File: config.mk
export PLATFORM = asap7
export DESIGN_NAME = reward_effect_ctrl
export DESIGN_NICKNAME = d
export VERILOG_FILES = /design/src/rtl/reward_pkg.sv /design/src/rtl/reward_effect_timer.sv /design/src/rtl/reward_effect_ctrl.sv
export SDC_FILE = /design/constraint.sdc
export NUM_CORES = 1
export LEC_CHECK = 0
export CORE_MARGIN = 1
export CORE_UTILIZATION = 70
export CORNER = WC
export CTS_BUF_LIST = BUFx8_ASAP7_75t_R
export DETAILED_ROUTE_END_ITERATION = 7
export DONT_BUFFER_PORTS = 1
export GPL_TIMING_DRIVEN = 0
export PLACE_DENSITY = 0.92
export SETUP_SLACK_MARGIN = 20.0
export SLEW_MARGIN = 10
export SYNTH_ARGS = -nofsm -noshare
export SYNTH_HDL_FRONTEND = slang
export SYNTH_SLANG_ARGS = --single-unit
File: constraint.sdc
# times in ps, capacitances in fF
create_clock -name clk -period 1570 [get_ports clk]
set_clock_uncertainty 5 [all_clocks]
set_input_delay 314 -clock clk [delete_from_list [all_inputs] [get_ports clk]]
set_output_delay 314 -clock clk [all_outputs]
set_load 2 [all_outputs]
File: src/rtl/reward_pkg.sv
// Shared types and constants for the reward effect controller and its per-effect timers.
package reward_pkg;

    localparam int unsigned CNT_W    = 6;

    localparam int unsigned EFF_INV  = 0;
    localparam int unsigned EFF_FAST = 1;
    localparam int unsigned EFF_FRZ  = 2;
    localparam int unsigned EFF_LSR  = 3;
    localparam int unsigned EFF_N    = 4;

    typedef enum logic [1:0] {
        IDLE   = 2'd0,
        ACTIVE = 2'd1,
        WARN   = 2'd2
    } eff_state_t;

    function automatic logic [CNT_W-1:0] cnt_max(input logic [CNT_W-1:0] a,
                                                 input logic [CNT_W-1:0] b);
        return (a > b) ? a : b;
    endfunction

endpackage

File: src/rtl/reward_effect_timer.sv
// One timed effect: synchronises its reward level, detects rises and runs
// the IDLE/ACTIVE/WARN countdown driven by the shared 4 Hz tick.
module reward_effect_timer
    import reward_pkg::*;
#(
    parameter int unsigned DURATION_TICKS = 30,
    parameter int unsigned WARN_TICKS     = 8
) (
    input  logic             clk,
    input  logic             rst_n,
    input  logic             i_enable,
    input  logic             i_tick,
    input  logic             i_reward,
    output logic             o_effect,
    output logic             o_warn,
    output logic [CNT_W-1:0] o_count
);

    logic [1:0]       r_sync;
    logic             r_prev;
    logic [1:0]       r_fill;
    logic             r_armed;
    eff_state_t       r_state;
    logic [CNT_W-1:0] r_count;

    logic             w_rise;
    logic [CNT_W-1:0] w_dec;

    // A rise only counts once the synchronised level has been seen low after
    // reset, so a level already high at reset release is ignored.
    assign w_rise = r_sync[1] & ~r_prev & r_armed;
    assign w_dec  = r_count - CNT_W'(1);

    always_ff @(posedge clk or negedge rst_n) begin
        if (!rst_n) begin
            r_sync  <= '0;
            r_prev  <= 1'b0;
            r_fill  <= '0;
            r_armed <= 1'b0;
            r_state <= IDLE;
            r_count <= '0;
        end else begin
            r_sync  <= {r_sync[0], i_reward};
            r_prev  <= r_sync[1];
            r_fill  <= {r_fill[0], 1'b1};
            r_armed <= r_armed | (r_fill[1] & ~r_sync[1]);

            if (!i_enable) begin
                r_state <= IDLE;
                r_count <= '0;
            end else if (w_rise) begin
                r_state <= ACTIVE;
                r_count <= CNT_W'(DURATION_TICKS);
            end else if (i_tick) begin
                case (r_state)
                    ACTIVE, WARN: begin
                        if (r_count == '0) begin
                            r_state <= IDLE;
                        end else begin
                            r_count <= w_dec;
                            if (w_dec == '0)
                                r_state <= IDLE;
                            else if (w_dec <= CNT_W'(WARN_TICKS))
                                r_state <= WARN;
                        end
                    end
                    default: r_state <= IDLE;
                endcase
            end
        end
    end

    assign o_effect = (r_state != IDLE);
    assign o_warn   = (r_state == WARN);
    assign o_count  = r_count;

endmodule

File: src/rtl/reward_effect_ctrl.sv
// Reward effect controller: four timed effects, tank move divider, add-time
// strobe, expiry blink and remaining-time maximum.
module reward_effect_ctrl
    import reward_pkg::*;
#(
    parameter int unsigned DURATION_TICKS = 30,
    parameter int unsigned WARN_TICKS     = 8,
    parameter int unsigned NORMAL_DIV     = 2500000,
    parameter int unsigned FAST_DIV       = 1250000,
    parameter int unsigned ADDTIME_SEC    = 10
) (
    input  logic       clk,
    input  logic       rst_n,
    input  logic       clk_4Hz,
    input  logic       enable_reward,
    input  logic       reward_invincible,
    input  logic       reward_addtime,
    input  logic       reward_faster,
    input  logic       reward_frozen,
    input  logic       reward_laser,
    output logic       effect_invincible,
    output logic       effect_frozen,
    output logic       effect_laser,
    output logic       effect_faster,
    output logic       tank_move_tick,
    output logic       addtime_pulse,
    output logic [5:0] addtime_value,
    output logic       effect_blink,
    output logic [5:0] remain_max
);

    localparam int unsigned DIV_MAX = (NORMAL_DIV > FAST_DIV) ? NORMAL_DIV : FAST_DIV;
    localparam int unsigned DIV_W   = (DIV_MAX > 2) ? $clog2(DIV_MAX) : 1;

    logic [1:0]       r_tk_sync;
    logic             r_tk_prev;
    logic             w_tick;

    logic [1:0]       r_at_sync;
    logic             r_at_prev;
    logic [1:0]       r_at_fill;
    logic             r_at_armed;
    logic             w_at_rise;
    logic             r_at_pulse;
    logic [5:0]       r_at_value;

    logic [EFF_N-1:0] w_reward;
    logic [EFF_N-1:0] w_effect;
    logic [EFF_N-1:0] w_warn;
    logic [CNT_W-1:0] w_count [EFF_N];
    logic [CNT_W-1:0] w_max;
    logic [CNT_W-1:0] r_remain_max;

    logic [DIV_W-1:0] r_div;
    logic [DIV_W-1:0] w_period_m1;
    logic             r_fast_q;
    logic             r_move_tick;
    logic             r_blink;

    assign w_tick = r_tk_sync[1] & ~r_tk_prev;

    always_ff @(posedge clk or negedge rst_n) begin
        if (!rst_n) begin
            r_tk_sync <= '0;
            r_tk_prev <= 1'b0;
        end else begin
            r_tk_sync <= {r_tk_sync[0], clk_4Hz};
            r_tk_prev <= r_tk_sync[1];
        end
    end

    assign w_reward[EFF_INV]  = reward_invincible;
    assign w_reward[EFF_FAST] = reward_faster;
    assign w_reward[EFF_FRZ]  = reward_frozen;
    assign w_reward[EFF_LSR]  = reward_laser;

    for (genvar g = 0; g < EFF_N; g++) begin : g_timer
        reward_effect_timer #(
            .DURATION_TICKS (DURATION_TICKS),
            .WARN_TICKS     (WARN_TICKS)
        ) u_timer (
            .clk      (clk),
            .rst_n    (rst_n),
            .i_enable (enable_reward),
            .i_tick   (w_tick),
            .i_reward (w_reward[g]),
            .o_effect (w_effect[g]),
            .o_warn   (w_warn[g]),
            .o_count  (w_count[g])
        );
    end

    assign effect_invincible = w_effect[EFF_INV];
    assign effect_faster     = w_effect[EFF_FAST];
    assign effect_frozen     = w_effect[EFF_FRZ];
    assign effect_laser      = w_effect[EFF_LSR];

    // Same armed edge detector as the timers so a held level never re-pulses.
    assign w_at_rise = r_at_sync[1] & ~r_at_prev & r_at_armed;

    always_ff @(posedge clk or negedge rst_n) begin
        if (!rst_n) begin
            r_at_sync  <= '0;
            r_at_prev  <= 1'b0;
            r_at_fill  <= '0;
            r_at_armed <= 1'b0;
            r_at_pulse <= 1'b0;
            r_at_value <= '0;
        end else begin
            r_at_sync  <= {r_at_sync[0], reward_addtime};
            r_at_prev  <= r_at_sync[1];
            r_at_fill  <= {r_at_fill[0], 1'b1};
            r_at_armed <= r_at_armed | (r_at_fill[1] & ~r_at_sync[1]);
            if (w_at_rise && enable_reward) begin
                r_at_pulse <= 1'b1;
                r_at_value <= 6'(ADDTIME_SEC);
            end else begin
                r_at_pulse <= 1'b0;
                r_at_value <= '0;
            end
        end
    end

    assign addtime_pulse = r_at_pulse;
    assign addtime_value = r_at_value;

    assign w_period_m1 = effect_faster ? DIV_W'(FAST_DIV - 1) : DIV_W'(NORMAL_DIV - 1);

    always_ff @(posedge clk or negedge rst_n) begin
        if (!rst_n) begin
            r_div       <= '0;
            r_fast_q    <= 1'b0;
            r_move_tick <= 1'b0;
        end else begin
            r_fast_q <= effect_faster;
            if (effect_faster != r_fast_q) begin
                r_div       <= '0;
                r_move_tick <= 1'b0;
            end else if (r_div >= w_period_m1) begin
                r_div       <= '0;
                r_move_tick <= 1'b1;
            end else begin
                r_div       <= r_div + DIV_W'(1);
                r_move_tick <= 1'b0;
            end
        end
    end

    assign tank_move_tick = r_move_tick;

    always_ff @(posedge clk or negedge rst_n) begin
        if (!rst_n)
            r_blink <= 1'b0;
        else if (!enable_reward || !(|w_warn))
            r_blink <= 1'b0;
        else if (w_tick)
            r_blink <= ~r_blink;
    end

    assign effect_blink = r_blink;

    always_comb begin
        w_max = '0;
        for (int unsigned i = 0; i < EFF_N; i++)
            w_max = cnt_max(w_max, w_count[i]);
    end

    always_ff @(posedge clk or negedge rst_n) begin
        if (!rst_n)
            r_remain_max <= '0;
        else
            r_remain_max <= w_max;
    end

    assign remain_max = r_remain_max;

endmodule

# Word-level counts from Yosys, hierarchy flattened
# Index checks and enable logic that the tools add are counted.
# classes
n_lt_le_gt_ge	8
addsub	5
n_eq_ne	25
mux	60
n_reduce_logical	30
bitwise	33
# ops
op	n
$mux W6	23
$mux W22	3
$mux W2	28
$logic_not A6 Y1	8
$le A6 B4 Y1 const B	4
$ne A3 B1 Y1 const B	8
$ne A6 B2 Y1 const B	4
$sub A6 B1 Y6 const B	4
$add A22 B1 Y22 const B	1
$ge A22 B22 Y1	1
$gt A6 B6 Y1	3
$and A1 B1 Y1	16
$ne A3 B2 Y1 const B	4
$not A1 Y1	12
$reduce_and A3 Y1	4
$reduce_bool A2 Y1	5
$eq A2 B1 Y1 const B	4
$eq A2 B2 Y1 const B	4
$reduce_and A2 Y1	4
$reduce_or A2 Y1	4
$mux W1	5
$or A1 B1 Y1	5
$mux W4	1
$reduce_or A4 Y1	1
4 further kinds	5
# totals
reg_bits	103
output_inout_bits	19
word_cells	198

# Longest topological paths before layout
# Gate-level depths: netlist of run 1.
# depth
word_depth	9
mapped_depth	16

# Hierarchy
# Synthesis of run 1 repeated with hierarchy kept, for this count alone.
# unflattened
cells_unflattened	612
area_unflattened_um2	86.853
# by_module_without_submodules
module	area_per_inst_um2	cells_per_inst	instances
reward_effect_ctrl	40.110	295	1
reward_effect_timer at g_timer[0].u_timer ...	11.956	82	3
reward_effect_timer at g_timer[3].u_timer	10.877	71	1

# Worst setup path after synthesis of run 1
# OpenSTA, ideal clock, no wires.
# synth_timing
kind	register to register
startpoint	register r_div[0]
endpoint	register r_div[21]
synth_period_minus_slack_ps	834.3
required_ps	1531.1
arrival_ps	795.3
path_slack_ps	735.7
path_stages_with_launch	13
path_cell_list	DFFASRHQNx1 OR4x1 OR4x1 OR3x1 OR2x2 OR4x1 OR2x2 OR3x1 OR2x2 OR3x1 OR3x1 XOR2x2 AND2x2
# synth_between
elab_chain_cells	3
word_cells_on_any_way	4
classes_between	add/sub: 1; order compare: 1; mux: 2
# synth_lines
element	line	text
start: declaration	reward_effect_ctrl.sv:54	logic [DIV_W-1:0] r_div;
start signal: assignment	reward_effect_ctrl.sv:143	r_div <= r_div + DIV_W'(1);
$add A22 B1 Y22 or $ge A22 B22 Y1 (tied branches)	reward_effect_ctrl.sv:143, reward_effect_ctrl.sv:139	
$mux W22 *	reward_effect_ctrl.sv:139	end else if (r_div >= w_period_m1) begin
$mux W22 *	reward_effect_ctrl.sv:136	if (effect_faster != r_fast_q) begin
# Mark *: on every way between the ends. The rest lies on a longest branch, timed or not.
# A chain may end at the register's enable or synchronous reset.

# Worst setup path after layout of run 1
# Same ends and word-level chain as after synthesis.

==> metrics.md, run 1 <==
| Metric | Value |
|---|---|
| Die area | 153 um2 |
| Setup TNS | 0 ps |
| Worst reg2reg path depth | 12 |
| CTS clk-pin slew, worst paths | 29 ps |
| Die X | 12.4 um |
| Final nets | 644 |
| Detailed placement HPWL | 954 um |
| Async SR Flop Fraction | 1.00 |
| Hold depth | 1 |
| Sequential fraction of the synthesis area | 0.447 |
| First-pass GRT wire length | 2.21 mm |
| Synthesis Warnings | 1 |
| Post-DRT Antenna Nets | 0 |
| Starting Density | 0.713 |
| Final slew viol count | 0 |
| Worst Hold Launch | g_timer[2].u_timer.r_sync[0] |
| Root Buffer Master | BUFx8 |
| Switching share of power | 0.386 |
| FF+latch area | 33.7 um2 |
| Max-cap viol count | 0 |
| Slew margin rel. | 0.552 |
| Number of global-route vias before repair | 4757 |
| Crit. End Element | flip-flop |
| Unrepaired setup endpoints after global routing | false |
| N_diodes | 0 |
| Period utilization | 0.560 |
| CP Class | flip-flop to flip-flop |
| Post-synthesis sequential element count | 89 |
| Overall routing resource usage | 0.109 |
| Flop-to-flop setup slack | 691 ps |
| Via count | 5235 |
| CTS resizes | 0 |
| CP required | 1614 ps |
| Hold Slack | 60.9 ps |
| Final Hold Fails | 0 |
| Commonest cells after routing, fill and taps aside | TIEHIx1 (90), DFFASRHQNx1 (89), INVx1 (70), AND3x1 (43), AO21x1 (37) |
| WP buf/inv | 0 |
| Num CTS Buffers | 9 |
| Synthesized cell area | 75.5 um2 |
| Router iterations before antenna repair | 4 |
| Tmin final | 879 ps |
| Die Y-Extent | 12.4 um |
| Multi-input gate area | 36.2 um2 |
| Number of fill cells | 447 |
| Crit path max-delay cell type | DFFASRHQNx1 |
| R2r endpoint | r_div[21] |
| IO Pins | 28 |
| CP max FO | 6 |
| CP startpoint kind | flip-flop |
| Layout cell share with drive strength beyond 1 | 0.242 |
| Register share of total power | 0.335 |
| Synth-to-Final Area Change | 11.9% |
| Post-layout util | 0.799 |
| Clock network fraction of total power | 0.275 |
| Final Cell Area | 84.5 um2 |
| Row count | 38 |
| Final setup violation count | 0 |
| Cell Int Power | 85.5 uW |
| Skew-Pair Late Insertion Delay | 79 ps |
| Commonest non-fill, non-tap cell in the layout | TIEHIx1 |
| Core region area | 106 um2 |
| Leakage Power | 804 nW |
| Depth of the CTS H-tree | 3 |
| Drt drc | 0 |
| Largest stage delay on the critical path | 120 ps |
| Synth unique cells | 36 |
| Worst reg2reg path startpoint | r_div[0] |
| Comb pwr share | 0.390 |
| Hold Buf Count CTS | 0 |
| Status | finished clean |
| Clock sinks | 89 |
| Area after DPL | 81.7 um2 |
| Hold EP | g_timer[2].u_timer.r_sync[1] |
| Gr ovfl total | 0 |
| Cells after synthesis | 532 |
| CP top delay family | simple AND/OR/NAND/NOR gates |
| Place WS | 700 ps |
| Setup ws final | 691 ps |
| Final WL | 1.32 mm |
| PortBufs | 0 |
| P per Cell Area | 1660 nW/um2 |
| GPL Wtd Cong | 0.572 |
| Cell mode on critical path | OR3x1 |
| Measured slew at the worst slew-check pin | 143 ps |
| DRT iter0 DRCs | 186 |
| CP arrival | 922 ps |
| Avg Cell Area, Syn | 0.142 um2 |
| CTS tree | done |
| Maximum vdd drop | 0.00105 V |
| CP Cell Sequence | OR4x1 -> OR4x1 -> OR3x1 -> OR2x2 -> OR4x1 -> OR2x2 -> OR3x1 -> OR2x2 -> OR3x1 -> OR3x1 -> XOR2x2 -> AND2x2 |
| Most used DFF post-synth | DFFASRHQNx1 |
| Wire per inst | 1.84 um |
| Clock Path Buffers | 2 |
| Postcts setup bufs | 0 |
| Largest net degree at the start of global routing | 90 |
| Fmax | 1140 MHz |
| Sw power | 54.3 uW |
| Number of vias per cell | 7.31 |
| HP Class | flip-flop to flip-flop |
[cells by family (layout without fill, tap and decap cells)]
family | after synthesis | after routing | share of synthesized area
fa+ha+maj | 2 | 2 | 0.00348
compound gates | 133 | 133 | 0.199
xor+xnor | 28 | 28 | 0.0595
simple gates | 175 | 175 | 0.217
flops | 89 | 89 | 0.447
buf+inv | 103 | 119 | 0.0726
other cells | 2 | 94 | 0.00116
[stage by stage]
step | instances | power [mW]
2_1_floorplan | 624 | 0.0970
3_3_place_gp | 700 | 0.101
3_5_place_dp | 700 | 0.102
4_1_cts | 716 | 0.140
5_1_grt | 716 | 0.145
6_report | 716 | 0.141
[per-layer routing]
| layer | up-vias | wire length (um) | global-route usage | part of all wire |
|---|---|---|---|---|
| M1 | 1933 | - | - | - |
| M2 | 2846 | 433 | 0.260 | 0.33 |
| M3 | 418 | 682 | 0.226 | 0.52 |
| M4 | 38 | 171 | 0.0242 | 0.13 |
| M5 | 0 | 30 | 0.0272 | 0.023 |
| M6 | 0 | 0 | 0 | 0 |
| M7 | - | 0 | 0 | 0 |
[flip-flops by register name, summed over array words and instances, names as in the netlist, 4 cells and up]
| register | cells |
|---|---|
| remain_max | 6 |
| g_timer.u_timer.r_prev | 4 |
| g_timer.u_timer.r_sync | 8 |
| r_div | 22 |
| g_timer.u_timer.r_armed | 4 |
| g_timer.u_timer.r_state | 8 |
| g_timer.u_timer.o_count | 24 |
[worst max path at each step]
stage	startpoint	endpoint	cells after the start
6_report	r_div[0]	r_div[21]	12
3_3_place_gp	r_div[0]	r_div[21]	12
5_1_grt	r_div[0]	r_div[21]	12
2_1_floorplan	r_div[0]	r_div[21]	12
4_1_cts	r_div[0]	r_div[21]	12
3_5_place_dp	r_div[0]	r_div[21]	12
[Yosys cell counts (13+ instances only)]
master | count | area share
DFFASRHQNx1 | 89 | 0.45
INVx1 | 70 | 0.041
AND3x1 | 43 | 0.050
AO21x1 | 37 | 0.043
BUFx2 | 32 | 0.031
NAND2x1 | 30 | 0.035
OA21x2 | 28 | 0.038
OR3x1 | 22 | 0.025
XNOR2x2 | 22 | 0.047
AND2x2 | 19 | 0.022
AND4x1 | 19 | 0.026
OAI21x1 | 15 | 0.023
OR2x2 | 13 | 0.015
[layout make-up]
type                            count  share of cell area
Tie cell                           94              0.0487
Clock inverter                      7              0.0141
Multi-Input combinational cell    338               0.428
Tap cell                           76              0.0262
Sequential cell                    89               0.399
Buffer                             33              0.0286
Inverter                           70              0.0362
Clock buffer                        9              0.0186
[power groups by stage]
stage	clock network (mW)	logic, mW	registers (mW)
2_1_floorplan	0	0.0498	0.0472
3_3_place_gp	0	0.0531	0.0477
3_5_place_dp	0	0.0542	0.0480
4_1_cts	0.0389	0.0544	0.0471
5_1_grt	0.0407	0.0572	0.0474
6_report	0.0386	0.0549	0.0471
No activity file was read; power rests on OpenSTA's default activity.
==> run 2: changes to the inputs <==
CORE_UTILIZATION = 59   (was 70)
PLACE_DENSITY = 0.83   (was 0.92)
clock period = 720 ps   (was 1570 ps; I/O delays follow)
==> metrics.md, run 2 (synthesized netlist as in run 1, its figures left out) <==
| Metric | Value |
|---|---|
| Gr ovfl total | 0 (unchanged) |
| Via count | 5374 (+2.7%) |
| Tmin final | 764 ps (-115 ps) |
| Starting Density | 0.607 (-0.106) |
| Slew margin rel. | 0.652 (+0.100) |
| Register share of total power | 0.314 (-0.021) |
| Switching share of power | 0.372 (-0.0146) |
| Commonest cells after routing, fill and taps aside | TIEHIx1 (90), DFFASRHQNx1 (89), INVx1 (66), BUFx2 (53), AND3x1 (43) |
| Largest net degree at the start of global routing | 90 (unchanged) |
| Detailed placement HPWL | 921 um (-3.5%) |
| Number of vias per cell | 7.07 (-3.3%) |
| Sw power | 118 uW (+120%) |
| Cell Int Power | 199 uW (+130%) |
| Final setup violation count | 5 (+5) |
| CP required | 785 ps (-828 ps) |
| Skew-Pair Late Insertion Delay | 79 ps (about the same) |
| Layout cell share with drive strength beyond 1 | 0.294 (+0.0513) |
| Router iterations before antenna repair | 4 (unchanged) |
| Maximum vdd drop | 0.00276 V (+160%) |
| Leakage Power | 892 nW (+11%) |
| Die area | 177 um2 (+16%) |
| GPL Wtd Cong | 0.566 (-1.1%) |
| Measured slew at the worst slew-check pin | 111 ps (-32.0 ps) |
| Clock network fraction of total power | 0.256 (-0.019) |
| CP startpoint kind | flip-flop |
| PortBufs | 0 (unchanged) |
| Clock Path Buffers | 2 (unchanged) |
| Root Buffer Master | BUFx8 |
| Setup ws final | -44.0 ps (-735 ps) |
| Final nets | 682 (+5.9%) |
| Flop-to-flop setup slack | -44 ps (-735 ps) |
| First-pass GRT wire length | 2.18 mm (-1.6%) |
| Fmax | 1310 MHz (+15%) |
| Core region area | 124 um2 (+17%) |
| CP max FO | 10 (+4) |
| Commonest non-fill, non-tap cell in the layout | TIEHIx1 |
| Hold Buf Count CTS | 0 (unchanged) |
| Row count | 41 (+7.9%) |
| Number of fill cells | 581 (+30%) |
| Final WL | 1.32 mm (+0.30%) |
| Synth-to-Final Area Change | 17.1% |
| DRT iter0 DRCs | 147 (-21%) |
| Die Y-Extent | 13.3 um (+7.5%) |
| Tot Pwr | 318 uW (+130%) |
| Final Hold Fails | 0 (unchanged) |
| P per Cell Area | 3600 nW/um2 (+120%) |
| Status | finished with violations |
| HP Class | primary input to async pin |
| Die X | 13.3 um (+7.5%) |
| N_diodes | 0 (unchanged) |
| Post-DRT Antenna Nets | 0 (unchanged) |
| Depth of the CTS H-tree | 3 (unchanged) |
| Max-cap viol count | 0 (unchanged) |
| Unrepaired setup endpoints after global routing | true |
| IO Pins | 28 (unchanged) |
| Crit. End Element | flip-flop |
| CTS tree | done |
| Failing checks | negative setup slack |
| Drt drc | 0 (unchanged) |
| Final slew viol count | 0 (unchanged) |
| CTS clk-pin slew, worst paths | 28 ps (about the same) |
| Wire per inst | 1.74 um (-5.5%) |
| Num CTS Buffers | 9 (unchanged) |
| CP arrival | 829 ps (-93 ps) |
| Comb pwr share | 0.430 (+0.040) |
| Overall routing resource usage | 0.0915 (-0.0178) |
| Clock sinks | 89 (unchanged) |
| CP Class | flip-flop to flip-flop |
| Worst reg2reg path depth | 17 (+5) |
| Place WS | -138 ps (-838 ps) |
| Number of global-route vias before repair | 4752 (-0.11%) |
| Period utilization | 1.06 (+0.501) |
| Largest register FFs | 24 (unchanged) |
## run 2: cell type report
type	count	area, um2	share of cell area
inverter	70	3.15	0.0356
tap	82	2.39	0.0271
timing repair buffer	38	3.05	0.0345
buffer	32	2.89	0.0327
tie	94	4.11	0.0465
clock buffer	10	1.75	0.0198
multi-input combinational	339	36.6	0.414
clock inverter	6	0.700	0.00792
sequential	89	33.7	0.382
## run 2: metrics by stage
step | hold slack, ps | TNS, ps | util | cells | area (um2)
2_1_floorplan | 62.2 | -273 | - | 624 | 79.9
3_3_place_gp | 62.4 | -657 | 0.661 | 706 | 82.2
3_5_place_dp | 63.9 | -798 | 0.661 | 706 | 82.2
4_1_cts | 25.7 | -151 | 0.703 | 752 | 87.4
5_1_grt | 22.1 | -314 | 0.711 | 760 | 88.4
6_report | 26.7 | -186 | 0.711 | 760 | 88.4
## run 2: per-layer routing
layer	GRT usage	routed length [um]	up-vias
M5	0.0250	27	0
M4	0.0215	157	38
M2	0.217	452	2946
M7	0	0	-
M6	0	0	0
M3	0.186	684	381
M1	-	-	2009
## run 2: critical path, cell delays in order (launching register included)
cell and delay [ps]:
DFFASRHQNx1 94, BUFx6f 36, INVx4 12, AND3x1 36, AOI221x1 62, OAI21x1 41
BUFx6f 42, AND4x1 50, AOI221x1 22, AO221x1 67, BUFx6f 39, AO21x1 36
AO32x1 45, BUFx3 38, BUFx6f 30, OR3x1 46, OAI22x1 25, NOR3x1 27
## run 2: worst paths after layout
path / startpoint / to
min in group clk: reward_laser / g_timer[3].u_timer.r_sync[0]
hold reg to reg: g_timer[0].u_timer.r_sync[0] / g_timer[0].u_timer.r_sync[1]
setup reg to reg: g_timer[0].u_timer.o_count[0] / remain_max[0]
hold / removal: rst_n / g_timer[3].u_timer.o_count[0]
max in group asynchronous: rst_n / remain_max[4]
setup / recovery: g_timer[0].u_timer.o_count[0] / remain_max[0]
## run 2: repair_timing
item / in CTS / in global routing
gates cloned: 1 / 1
gates resized for setup: 13 / 6
setup endpoints to repair: 16 / 11
setup buffers: 30 / 8
pin swaps: 17 / 13
## run 2: power by group through the flow
stage          clock network, mW  logic (mW)  registers, mW
3_3_place_gp                   0       0.118          0.104
6_report                  0.0815       0.137          0.100
5_1_grt                   0.0858       0.142          0.101
3_5_place_dp                   0       0.120          0.104
2_1_floorplan                  0       0.111          0.103
4_1_cts                   0.0820       0.131          0.100
